**src/rtl/ram_arb_pkg.sv**
```systemverilog
// Shared definitions for the three-port expansion-RAM arbiter.
package ram_arb_pkg;

    localparam int unsigned NPORTS     = 3;
    localparam logic [1:0]  GRANT_NONE = 2'd3;

    typedef enum logic {
        ST_IDLE = 1'b0,
        ST_WAIT = 1'b1
    } arb_state_e;

    // Round-robin partner of the last granted port among 1/2.
    function automatic logic [1:0] rr_other(input logic [1:0] last);
        return (last == 2'd1) ? 2'd2 : 2'd1;
    endfunction

endpackage

```
**src/rtl/ram_port_arbiter_rr_pick.sv**
```systemverilog
// Combinational winner select: port 0 fixed priority, ports 1/2 round-robin,
// starvation override hands the slot to 1/2 when port 0 has dominated too long.
module rr_pick
    import ram_arb_pkg::*;
(
    input  logic [NPORTS-1:0] pending,
    input  logic [1:0]        rr_last,
    input  logic              starved,
    output logic [1:0]        winner,
    output logic              valid
);

    logic       others;
    logic [1:0] rr_win;

    always_comb begin
        others = pending[1] | pending[2];
        valid  = |pending;

        if (pending[1] && pending[2]) begin
            rr_win = rr_other(rr_last);
        end else if (pending[1]) begin
            rr_win = 2'd1;
        end else begin
            rr_win = 2'd2;
        end

        winner = GRANT_NONE;
        if (starved && others) begin
            winner = rr_win;
        end else if (pending[0]) begin
            winner = 2'd0;
        end else if (others) begin
            winner = rr_win;
        end
    end

endmodule

```
**src/rtl/ram_port_arbiter.sv**
```systemverilog
// Serialises DMA / cartridge-window / host-loader accesses onto one RAM
// controller port; all ports use the req != ack toggle handshake.
module ram_port_arbiter
    import ram_arb_pkg::*;
#(
    parameter int unsigned ram_a_bits   = 17,
    parameter int unsigned starve_limit = 4
) (
    input  logic                  clk,
    input  logic                  reset_n,
    input  logic [ram_a_bits-1:0] p0_a,
    input  logic [7:0]            p0_d,
    input  logic                  p0_we,
    input  logic                  p0_req,
    output logic                  p0_ack,
    output logic [7:0]            p0_q,
    input  logic [ram_a_bits-1:0] p1_a,
    input  logic [7:0]            p1_d,
    input  logic                  p1_we,
    input  logic                  p1_req,
    output logic                  p1_ack,
    output logic [7:0]            p1_q,
    input  logic [ram_a_bits-1:0] p2_a,
    input  logic [7:0]            p2_d,
    input  logic                  p2_we,
    input  logic                  p2_req,
    output logic                  p2_ack,
    output logic [7:0]            p2_q,
    output logic [ram_a_bits-1:0] mem_a,
    output logic [7:0]            mem_d,
    output logic                  mem_we,
    output logic                  mem_req,
    input  logic                  mem_ack,
    input  logic [7:0]            mem_q,
    output logic [1:0]            grant
);

    localparam logic [3:0] STARVE_MAX = 4'(starve_limit);

    logic [NPORTS-1:0]                 port_req;
    logic [NPORTS-1:0]                 pending;
    logic [NPORTS-1:0][ram_a_bits-1:0] port_a;
    logic [NPORTS-1:0][7:0]            port_d;
    logic [NPORTS-1:0]                 port_we;

    arb_state_e                        state_q, state_d;
    logic [ram_a_bits-1:0]             mem_a_q, mem_a_d;
    logic [7:0]                        mem_d_q, mem_d_d;
    logic                              mem_we_q, mem_we_d;
    logic                              mem_req_q, mem_req_d;
    logic [1:0]                        grant_q, grant_d;
    logic [3:0]                        starv_q, starv_d;
    logic [1:0]                        rr_last_q, rr_last_d;
    logic [NPORTS-1:0]                 ack_q, ack_d;
    logic [NPORTS-1:0][7:0]            rdata_q, rdata_d;

    logic                              starved;
    logic                              others;
    logic [1:0]                        winner;
    logic                              win_valid;

    assign port_req = {p2_req, p1_req, p0_req};
    assign port_a   = {p2_a, p1_a, p0_a};
    assign port_d   = {p2_d, p1_d, p0_d};
    assign port_we  = {p2_we, p1_we, p0_we};
    assign pending  = port_req ^ ack_q;
    assign starved  = (starv_q == STARVE_MAX);
    assign others   = pending[1] | pending[2];

    rr_pick u_rr_pick (
        .pending (pending),
        .rr_last (rr_last_q),
        .starved (starved),
        .winner  (winner),
        .valid   (win_valid)
    );

    always_comb begin
        state_d   = state_q;
        mem_a_d   = mem_a_q;
        mem_d_d   = mem_d_q;
        mem_we_d  = mem_we_q;
        mem_req_d = mem_req_q;
        grant_d   = grant_q;
        starv_d   = starv_q;
        rr_last_d = rr_last_q;
        ack_d     = ack_q;
        rdata_d   = rdata_q;

        case (state_q)
            ST_IDLE: begin
                if (win_valid) begin
                    mem_a_d   = port_a[winner];
                    mem_d_d   = port_d[winner];
                    mem_we_d  = port_we[winner];
                    mem_req_d = ~mem_req_q;
                    grant_d   = winner;
                    state_d   = ST_WAIT;
                    // Count only port-0 wins that actually held someone else off.
                    if (winner == 2'd0) begin
                        if (!others) begin
                            starv_d = '0;
                        end else if (!starved) begin
                            starv_d = starv_q + 4'd1;
                        end
                    end else begin
                        starv_d   = '0;
                        rr_last_d = winner;
                    end
                end
            end
            ST_WAIT: begin
                if (mem_ack == mem_req_q) begin
                    if (!mem_we_q) begin
                        rdata_d[grant_q] = mem_q;
                    end
                    ack_d[grant_q] = ~ack_q[grant_q];
                    grant_d        = GRANT_NONE;
                    state_d        = ST_IDLE;
                end
            end
            default: state_d = ST_IDLE;
        endcase
    end

    always_ff @(posedge clk or negedge reset_n) begin
        if (!reset_n) begin
            state_q   <= ST_IDLE;
            mem_a_q   <= '0;
            mem_d_q   <= '0;
            mem_we_q  <= 1'b0;
            mem_req_q <= 1'b0;
            grant_q   <= GRANT_NONE;
            starv_q   <= '0;
            rr_last_q <= 2'd2;
            ack_q     <= '0;
            rdata_q   <= '0;
        end else begin
            state_q   <= state_d;
            mem_a_q   <= mem_a_d;
            mem_d_q   <= mem_d_d;
            mem_we_q  <= mem_we_d;
            mem_req_q <= mem_req_d;
            grant_q   <= grant_d;
            starv_q   <= starv_d;
            rr_last_q <= rr_last_d;
            ack_q     <= ack_d;
            rdata_q   <= rdata_d;
        end
    end

    assign p0_ack  = ack_q[0];
    assign p1_ack  = ack_q[1];
    assign p2_ack  = ack_q[2];
    assign p0_q    = rdata_q[0];
    assign p1_q    = rdata_q[1];
    assign p2_q    = rdata_q[2];
    assign mem_a   = mem_a_q;
    assign mem_d   = mem_d_q;
    assign mem_we  = mem_we_q;
    assign mem_req = mem_req_q;
    assign grant   = grant_q;

endmodule

```
**config.mk**
```make
export PLATFORM = ihp-sg13g2
export DESIGN_NAME = ram_port_arbiter
export DESIGN_NICKNAME = d
export VERILOG_FILES = /design/src/rtl/ram_arb_pkg.sv /design/src/rtl/ram_port_arbiter_rr_pick.sv /design/src/rtl/ram_port_arbiter.sv
export SDC_FILE = /design/constraint.sdc
export NUM_CORES = 1
export LEC_CHECK = 0
export BUFFER_PORTS_ARGS = -buffer_cell sg13g2_buf_2
export CAP_MARGIN = 25
export CORE_MARGIN = 25
export CORE_UTILIZATION = 53
export CTS_BUF_LIST = sg13g2_buf_8
export CTS_CLUSTER_SIZE = 6
export DETAILED_ROUTE_END_ITERATION = 12
export GPL_TIMING_DRIVEN = 0
export PLACE_DENSITY = 0.93
export SYNTH_ARGS = -nofsm -noshare
export SYNTH_HDL_FRONTEND = slang
export SYNTH_HIERARCHICAL = 1
export SYNTH_SLANG_ARGS = --single-unit
```
**constraint.sdc**
```tcl
create_clock -name clk -period 3.7 [get_ports clk]
set_clock_uncertainty 0.1 [all_clocks]
set_input_delay 1.11 -clock clk [delete_from_list [all_inputs] [get_ports clk]]
set_output_delay 1.11 -clock clk [all_outputs]
set_load 0.05 [all_outputs]
```
---- Word-level counts from Yosys, hierarchy flattened ----
Index checks and enable logic that the tools add are counted.
cells by class
  $add $sub $neg .......................... 1
  equal/unequal tests ..................... 6
  bitwise gates (word level) .............. 7
  order comparisons ....................... 3
  reduce and logical (&&, ||, !) cells .... 11
  muxes and demuxes ....................... 29
operator list
  operator                                                                      number
  17-bit binary-select mux with 2-bit select                                    1
  24-bit bitwise mux                                                            1
  17-bit 2-to-1 mux                                                             1
  8-bit binary-select mux with 2-bit select                                     1
  8-bit demux with 2-bit select                                                 1
  2-bit 2-to-1 mux                                                              8
  8-bit 2-to-1 mux                                                              2
  4-bit 2-to-1 mux                                                              3
  3-bit AND reduction                                                           3
  2-bit by 3-bit less-than comparator with 1-bit output, second input constant  2
  2-bit AND reduction                                                           3
  1-bit 2-to-1 mux                                                              5
  1-bit inverter                                                                5
  4-bit by 1-bit adder with 4-bit output, second input constant                 1
  1-bit binary-select mux with 2-bit select                                     2
  4-bit by 3-bit equality test with 1-bit output, second input constant         1
  2-bit by 1-bit != test with 1-bit output, second input constant               2
  2-bit case mux with 2 select lines                                            1
  3-bit bitwise mux                                                             1
  1-bit logical AND                                                             3
  3-bit != test, second input constant                                          1
  3-bit OR reduction                                                            1
  3-bit XOR                                                                     1
  1-bit demux with 2-bit select                                                 1
  other kinds (6)                                                               6
word-level totals
  flip-flop bits (word level) ............. 63

---- Logic depth before layout (Yosys ltp) ----
Gate-level depths: netlist of run 1.
  word-level depth ........................ 9
  gate-level depth with buffers ........... 10

---- By module ----
The synthesis of run 1 kept the hierarchy.
modules (own cells, without submodules)
  module            sequential area each (um2)  cells an instance  area each (um2)  instances
  ram_port_arbiter  3086.3                      263                5367.8           1
  rr_pick           0.0                         9                  78.0             1

---- Worst setup path before layout of run 1 ----
Ideal clock, no wire load.
  kind .................................... input to register
  start ................................... input p1_req
  end ..................................... register mem_d_q[1] (netlist: mem_d[1])
  path slack .............................. 1247 ps
  required time ........................... 3472 ps
  stages on the path ...................... 9
  path buffers ............................ 1
  data arrival time ....................... 2225 ps
  cells stage by stage .................... xor2_1 -> nor2_1 -> o21ai_1 -> nor2b_1 -> inv_1 -> nor2_2 -> buf_1 -> a22oi_1 -> o21ai_1
between the ends
  longest elaborated chain between the ends .. 8
RTL lines
  what                                                          RTL line                                                        text
  from (decl)                                                   ram_port_arbiter.sv:20                                          input logic p1_req,
  3-bit XOR (*)                                                 ram_port_arbiter.sv:66                                          assign pending = port_req ^ ack_q;
  2-bit 2-to-1 mux / 1-bit logical AND (equally long branches)  ram_port_arbiter_rr_pick.sv:22, ram_port_arbiter_rr_pick.sv:20
  2-bit 2-to-1 mux                                              ram_port_arbiter_rr_pick.sv:20                                  if (pending[1] && pending[2]) begin
  2-bit 2-to-1 mux                                              ram_port_arbiter_rr_pick.sv:33                                  end else if (others) begin
  2-bit 2-to-1 mux                                              ram_port_arbiter_rr_pick.sv:31                                  end else if (pending[0]) begin
  2-bit 2-to-1 mux (*)                                          ram_port_arbiter_rr_pick.sv:29                                  if (starved && others) begin
  via winner[1]                                                 ram_port_arbiter.sv:59                                          logic [1:0] winner;
  8-bit binary-select mux with 2-bit select (*)                 ram_port_arbiter.sv:94                                          mem_d_d = port_d[winner];
  8-bit 2-to-1 mux (not written as such) (*)                    ram_port_arbiter.sv:94
  to (signal assigned)                                          ram_port_arbiter.sv:141                                         mem_d_q <= mem_d_d;
  to (decl)                                                     ram_port_arbiter.sv:48                                          logic [7:0] mem_d_q, mem_d_d;
The timed path passes the listed nets; every way through them passes the cells marked *. The select of a mux whose other input is x is not followed.
A chain may end at the register's enable or synchronous reset.

---- Final worst setup path of run 1 ----
  start ................................... input p1_req
  end ..................................... register mem_d_q[4] (netlist: mem_d[4])
between the ends
  longest elaborated chain between the ends .. 8
RTL lines
  what                                                          RTL line                                                        text
  3-bit XOR (*)                                                 ram_port_arbiter.sv:66
  via pending[1]                                                ram_port_arbiter.sv:41                                          logic [NPORTS-1:0] pending;
  2-bit 2-to-1 mux / 1-bit logical AND (equally long branches)  ram_port_arbiter_rr_pick.sv:22, ram_port_arbiter_rr_pick.sv:20
  2-bit 2-to-1 mux                                              ram_port_arbiter_rr_pick.sv:20
  2-bit 2-to-1 mux                                              ram_port_arbiter_rr_pick.sv:33
  2-bit 2-to-1 mux                                              ram_port_arbiter_rr_pick.sv:31
  2-bit 2-to-1 mux (*)                                          ram_port_arbiter_rr_pick.sv:29
  via winner[1]                                                 ram_port_arbiter.sv:59
  8-bit binary-select mux with 2-bit select (*)                 ram_port_arbiter.sv:94
  8-bit 2-to-1 mux (not written as such) (*)                    ram_port_arbiter.sv:94
Marked as above.

==> results of run 1 <==
## area by class of cell
| type | instances | area (um^2) |
|---|---|---|
| inverters | 8 | 45.36 |
| repair buffers | 170 | 1501 |
| multi-input cells | 185 | 2197 |
| flip-flops and latches | 63 | 3086 |
| clock inverters | 1 | 5.443 |
| clock buffers | 17 | 401.0 |
| plain buffers | 16 | 117.9 |
| fillers | 393 | 2553 |
## cell usage in the layout, fill, tap and decap left out, drive strengths merged
cell type / instances
buf: 203
dfrbpq: 63
mux2: 50
o21ai: 35
nand2: 32
a22oi: 28
inv: 9
nor2: 7
xnor2: 5
nand2b: 4
nor3: 4
xor2: 3
nand3b: 3
nor2b: 3
a21oi: 3
nand3: 3
nor4: 2
and2: 1
a21o: 1
or4: 1
## through the flow
| stage | setup slack, ns | hold WS (ns) | area, um^2 | instances |
|---|---|---|---|---|
| finish | 0.9193 | 0.1810 | 7354 | 460 |
| global route | 0.7375 | 0.1974 | 7354 | 460 |
| CTS | 0.9365 | 0.1831 | 7354 | 460 |
| detailed placement | 0.7433 | 0.1747 | 6947 | 442 |
| global placement | 0.8797 | 0.1717 | 6780 | 419 |
| floorplan | 1.247 | 0.1691 | 5447 | 272 |
## final timing paths
path,start,end,slack [ns]
max reg2reg,starv_q[2]$_DFFE_PN0P_,mem_d[4]$_DFFE_PN0P_,1.49
min in group asynchronous,reset_n,p2_q[1]$_DFFE_PN0P_,1.13
max in group asynchronous,reset_n,mem_we$_DFFE_PN0P_,1.59
min,mem_d[0]$_DFFE_PN0P_,mem_d[0]$_DFFE_PN0P_,0.18
max,p1_req,mem_d[4]$_DFFE_PN0P_,0.92
min reg2reg,mem_d[0]$_DFFE_PN0P_,mem_d[0]$_DFFE_PN0P_,0.18
## logic make-up after synthesis
| family | after synthesis | share of synthesized area [%] |
|---|---|---|
| DFF | 63 | 56.67 |
| xor gates and xnor gates | 8 | 2.132 |
| muxes | 50 | 16.66 |
| and+or+nand+nor | 60 | 9.396 |
| AOI/OAI and AO/OA | 67 | 12.14 |
| buffers and inverters | 24 | 2.999 |
## synth_stat cells, drive strengths merged (4+ instances only)
master   n
dfrbpq  63
mux2    50
o21ai   35
nand2   32
a22oi   28
buf     16
inv      8
nor2     7
xnor2    5
nand2b   4
nor3     4
## power groups by stage
stage / sequential, W / clock, W / combinational, W
after floorplan: 0.00194 / 0 / 0.000711
after global placement: 0.00151 / 0 / 0.00157
after detailed placement: 0.00152 / 0 / 0.00166
after CTS: 0.00152 / 0.000523 / 0.00169
after global routing: 0.00154 / 0.000554 / 0.00180
final: 0.00152 / 0.000522 / 0.00169
## critical path: cells and delay by family
family | cells | cell delay (ns)
buffers and inverters | 4 | 0.64
and+or+nand+nor | 3 | 0.56
AOI/OAI and AO/OA | 3 | 0.30
xor gates and xnor gates | 1 | 0.14
## sequential cells by signal, summed over array words and instances (netlist names)
name       flops
mem_a         17
mem_d          8
p0_q           8
p1_q           8
p2_q           8
starv_q        4
ack_q          3
grant          2
rr_last_q      2
mem_req        1
mem_we         1
state_q        1
## layer usage
| layer | vias to the layer above | track usage, % | share of wire [%] |
|---|---|---|---|
| Metal4 | 2 | 0.2712 | 6.2 |
| Metal1 | 1408 | - | - |
| Metal5 | - | 0 | 0.070 |
| Metal2 | 1392 | 26.33 | 57 |
| Metal3 | 155 | 12.21 | 37 |
==> results.toml, run 1 <==
[clocking]
post-cts-setup-buffers = 0
clk_path_buf_depth = 2
cts.clk_slew.worst_paths_ns = 0.03
cts_sinks = 63
cts_root_buf = "buf_8"
cts_tree = "built"
numCtsBuffers = 17
htreeDepth = 4
clk_latency_ns = 0.22
cts-hold-fix-buffers = 0
cts_resized = 0

[sta]
tightest_slew_ns = 0.4640
drv_fanout = 1
fmax_ghz = 0.3596
setup_viol = 0
finalMaxSlewViolations = 0
slew_headroom_pct = 81.49
fin_tns_setup_ns = 0
fin_crit_ns = 2.781
timing.final.crit_share_pct = 75.15
rsz0062_at_grt = "no"
finalHoldViolCount = 0

[drt]
wl_metal2_mm = 8.976
first_pass_iters = 4
drt-initial-drc-count = 266
routed_wirelength_mm = 15.83
wl_metal3_mm = 5.856
via_count = 2957
postRouteAntennaNets = 0
viasPerCell = 6.428
drcViolationCount = 0
post_drt_wl_per_cell_um = 34.41
wl_metal4_um = 982

[yosys]
synth-main-ff-cell = "dfrbpq_1"
avgSynthCellArea_um2 = 20.03
synth_top_area_share_pct = 56.67
yosysWarnings = 4
synthesis.area_mm2 = 0.005447
synth-seq-cells = 63
synth_fp_nets = 364
synth_area_leaders = "dfrbpq_1 57%, mux2_1 17%, o21ai_1 5.8%, a22oi_1 5.6%, nand2_1 4.3%"
synth_top_area_cell = "dfrbpq_1"
ys_seq_area_share_pct = 56.67
netlist_instances = 272
yosysUniqueCellTypes = 24

[grt]
grt_max_degree = 17
grt_pass1_vias = 2861
antenna_found_initial = 0
overflow = 0
grt_use_total_pct = 9.277
grt_pass1_wl_mm = 23.14

[outcome]
status = "finished, violations left"
violations = "fanout limit"

[setup_path]
worst_path_max_delay_cell = "inv_1"
crit_path_end_kind = "flip-flop"
worstSetupPathType = "input pin to flip-flop"
arrival_ns = 2.76
cp.required_ns = 3.68
crit_fanout = 8
crit_chain = "buf_2 > xor2_1 > nor2_1 > o21ai_1 > nor2b_1 > inv_1 > nor2_2 > buf_1 > buf_1 > a22oi_1 > o21ai_1"
r2r_cells = 11
max_stage_delay_ns = 0.24
startpoint_type = "input pin"

[floorplanning]
die_h_um = 151.4
die-area_mm2 = 0.02291
pin_count = 148
core_mm2 = 0.009907
num_rows = 26
start_util_pct = 54.98
die_w_um = 151.4
n_tap_cell = 0

[power]
p_sw_share_pct = 37.71
powerDensity_mw_per_mm2 = 507.0
report.power.total_w = 0.003728
combPwrFrac_pct = 45.2
p_int_w = 0.002322
clkPwrFrac_pct = 14.0
irDropWorstVdd_mv = 4.340
p_leak_nw = 225.5
p_switching_w = 0.001406
p_seq_share_pct = 40.8

[final_layout]
area_growth_pct = 35.01
antenna_cells = 0
drive_above_1_share_pct = 36.74
finalNetCount = 553
post-route-util_pct = 74.23

[worst_hold_path]
worst_hold_path.num_cells = 2
hold_class = "flip-flop to flip-flop"

[placement]
io_buffers = 147
place_hpwl_mm = 12.72
gp_congestion = 0.5424

[run]
maxCapViolations = 0
Note: power is estimated with default switching activity, not from simulation.
==> inputs of run 2 (changes only) <==
Settings changed: CORE_UTILIZATION 53 to 50, PLACE_DENSITY 0.93 to 0.89.
Clock period 3.7 ns to 2.7 ns, I/O delays scaled along.
==> run 2 against run 1 <==
The run still ends with fanout limit unresolved. Non-clock buffer count is the same. First-iteration DRC count shrank 41%. Design area is the same. Global-route usage shrank 0.80 points. Final cell count is the same. Combinational power grew 36%. Largest power group unchanged. Highest routed layer unchanged.
==> results.toml, run 2 (same netlist as run 1, synthesis figures left out) <==
[power]
p_seq_share_pct = 40.9
p_leak_nw = 263.1
clkPwrFrac_pct = 13.9
irDropWorstVdd_mv = 7.965
report.power.total_w = 0.005074
p_switching_w = 0.001892
p_int_w = 0.003182
p_sw_share_pct = 37.29
combPwrFrac_pct = 45.1
powerDensity_mw_per_mm2 = 690.0

[floorplanning]
die_w_um = 154.4
start_util_pct = 51.47
pin_count = 148
die-area_mm2 = 0.02383
n_tap_cell = 0
num_rows = 27
die_h_um = 154.4
core_mm2 = 0.01058

[sta]
slew_headroom_pct = 83.55
fin_crit_ns = 2.453
finalHoldViolCount = 0
drv_fanout = 1
setup_viol = 0
finalMaxSlewViolations = 0
timing.final.crit_share_pct = 90.87
fin_tns_setup_ns = 0
fin_ws_ns = 0.2466
rsz0062_at_grt = "no"
holdWs_ns = 0.1811
fmax_ghz = 0.4076
tightest_slew_ns = 0.4125

[final_layout]
fill_cells = 468
finalNetCount = 553
largest_register_ff_count = 17
post-route-util_pct = 69.50
layout_common_cells = "148 x buf_2, 63 x dfrbpq_1, 50 x mux2_1, 38 x buf_1, 35 x o21ai_1"
drive_above_1_share_pct = 36.74
antenna_cells = 0
area_growth_pct = 35.01
layout_commonest_cell = "buf_2"

[outcome]
violations = "fanout limit"
status = "finished, violations left"

[drt]
postRouteAntennaNets = 0
viasPerCell = 5.983
routed_wirelength_mm = 15.11
drcViolationCount = 0
post_drt_wl_per_cell_um = 32.85
drt-initial-drc-count = 156
first_pass_iters = 4
via_count = 2752

[clocking]
cts_root_buf = "buf_8"
clk_latency_ns = 0.22
cts_tree = "built"
clk_path_buf_depth = 2
cts-hold-fix-buffers = 0
cts.clk_slew.worst_paths_ns = 0.03
cts_resized = 0
post-cts-setup-buffers = 0
cts_sinks = 63
numCtsBuffers = 17
htreeDepth = 4

[setup_path]
ff2ff_setup_slack_ns = 0.49
r2r_cells = 11
crit_path_start = "p1_req"
cp.required_ns = 2.68
worstSetupPathType = "input pin to flip-flop"
crit_fanout = 8
crit_path_end_kind = "flip-flop"
startpoint_type = "input pin"
arrival_ns = 2.44
r2r-start = "starv_q[2]$_DFFE_PN0P_"
r2r-end = "mem_a[10]$_DFFE_PN0P_"

[run]
maxCapViolations = 0

[placement]
io_buffers = 147
place_hpwl_mm = 12.34
post-place-ws_ns = 0.02971
gp_congestion = 0.5995

[grt]
grt_pass1_vias = 2891
grt_max_degree = 17
overflow = 0
antenna_found_initial = 0
grt_pass1_wl_mm = 21.87
grt_use_total_pct = 8.476

[worst_hold_path]
hold_class = "flip-flop to flip-flop"
worst_hold_path.num_cells = 2
hold_path.startpoint = "mem_d[5]$_DFFE_PN0P_"
holdPathEnd = "mem_d[5]$_DFFE_PN0P_"
[run 2: cell counts in the layout (fill, tap and decap cells not counted)]
Identical to the previous run, type by type.
[run 2: critical path, cell delays in order]
cell and delay [ns]:
buf_2 0.06, xor2_1 0.13, nor2_1 0.12, o21ai_1 0.08, nor2b_1 0.24, inv_1 0.25
nor2_2 0.20, buf_1 0.16, buf_1 0.19, a22oi_1 0.11, o21ai_1 0.10
[run 2: area by class of cell]
class | instances | area, um^2 | area share [%]
clock buffer | 17 | 401.0 | 5.453
sequential | 63 | 3086 | 41.97
clock inverter | 1 | 5.443 | 0.07402
buffer | 16 | 117.9 | 1.604
timing repair buffer | 170 | 1501 | 20.40
inverter | 8 | 45.36 | 0.6168
multi-input combinational | 185 | 2197 | 29.88
[run 2: how the worst max path moves through the flow]
stage,endpoint,slack (ns),depth (start not counted)
5_1_grt,mem_d[0]$_DFFE_PN0P_,0.03,11
6_report,mem_a[10]$_DFFE_PN0P_,0.25,11
3_3_place_gp,mem_a[8]$_DFFE_PN0P_,0.14,10
4_1_cts,mem_a[10]$_DFFE_PN0P_,0.26,11
2_1_floorplan,mem_d[1]$_DFFE_PN0P_,0.55,9
3_5_place_dp,mem_a[10]$_DFFE_PN0P_,0.03,11
[run 2: per-layer routing]
layer	global-route usage (%)	routed length, um	vias up
Metal4	0	443	2
Metal1	-	-	1399
Metal5	0	4	-
Metal2	21.55	7988	1269
Metal3	13.29	6675	82
[run 2: per-stage QoR]
stage | cells | cell area, um^2
after floorplan | 272 | 5447
after global placement | 419 | 6780
after detailed placement | 442 | 6947
after CTS | 460 | 7354
after global routing | 460 | 7354
final | 460 | 7354
[run 2: power by group through the flow]
| stage | Clock (W) | Combinational [W] | Sequential, W |
|---|---|---|---|
| 2_1_floorplan | 0 | 0.000974 | 0.00266 |
| 3_3_place_gp | 0 | 0.00217 | 0.00206 |
| 3_5_place_dp | 0 | 0.00229 | 0.00208 |
| 4_1_cts | 0.000715 | 0.00230 | 0.00208 |
| 5_1_grt | 0.000755 | 0.00245 | 0.00211 |
| 6_report | 0.000707 | 0.00229 | 0.00208 |
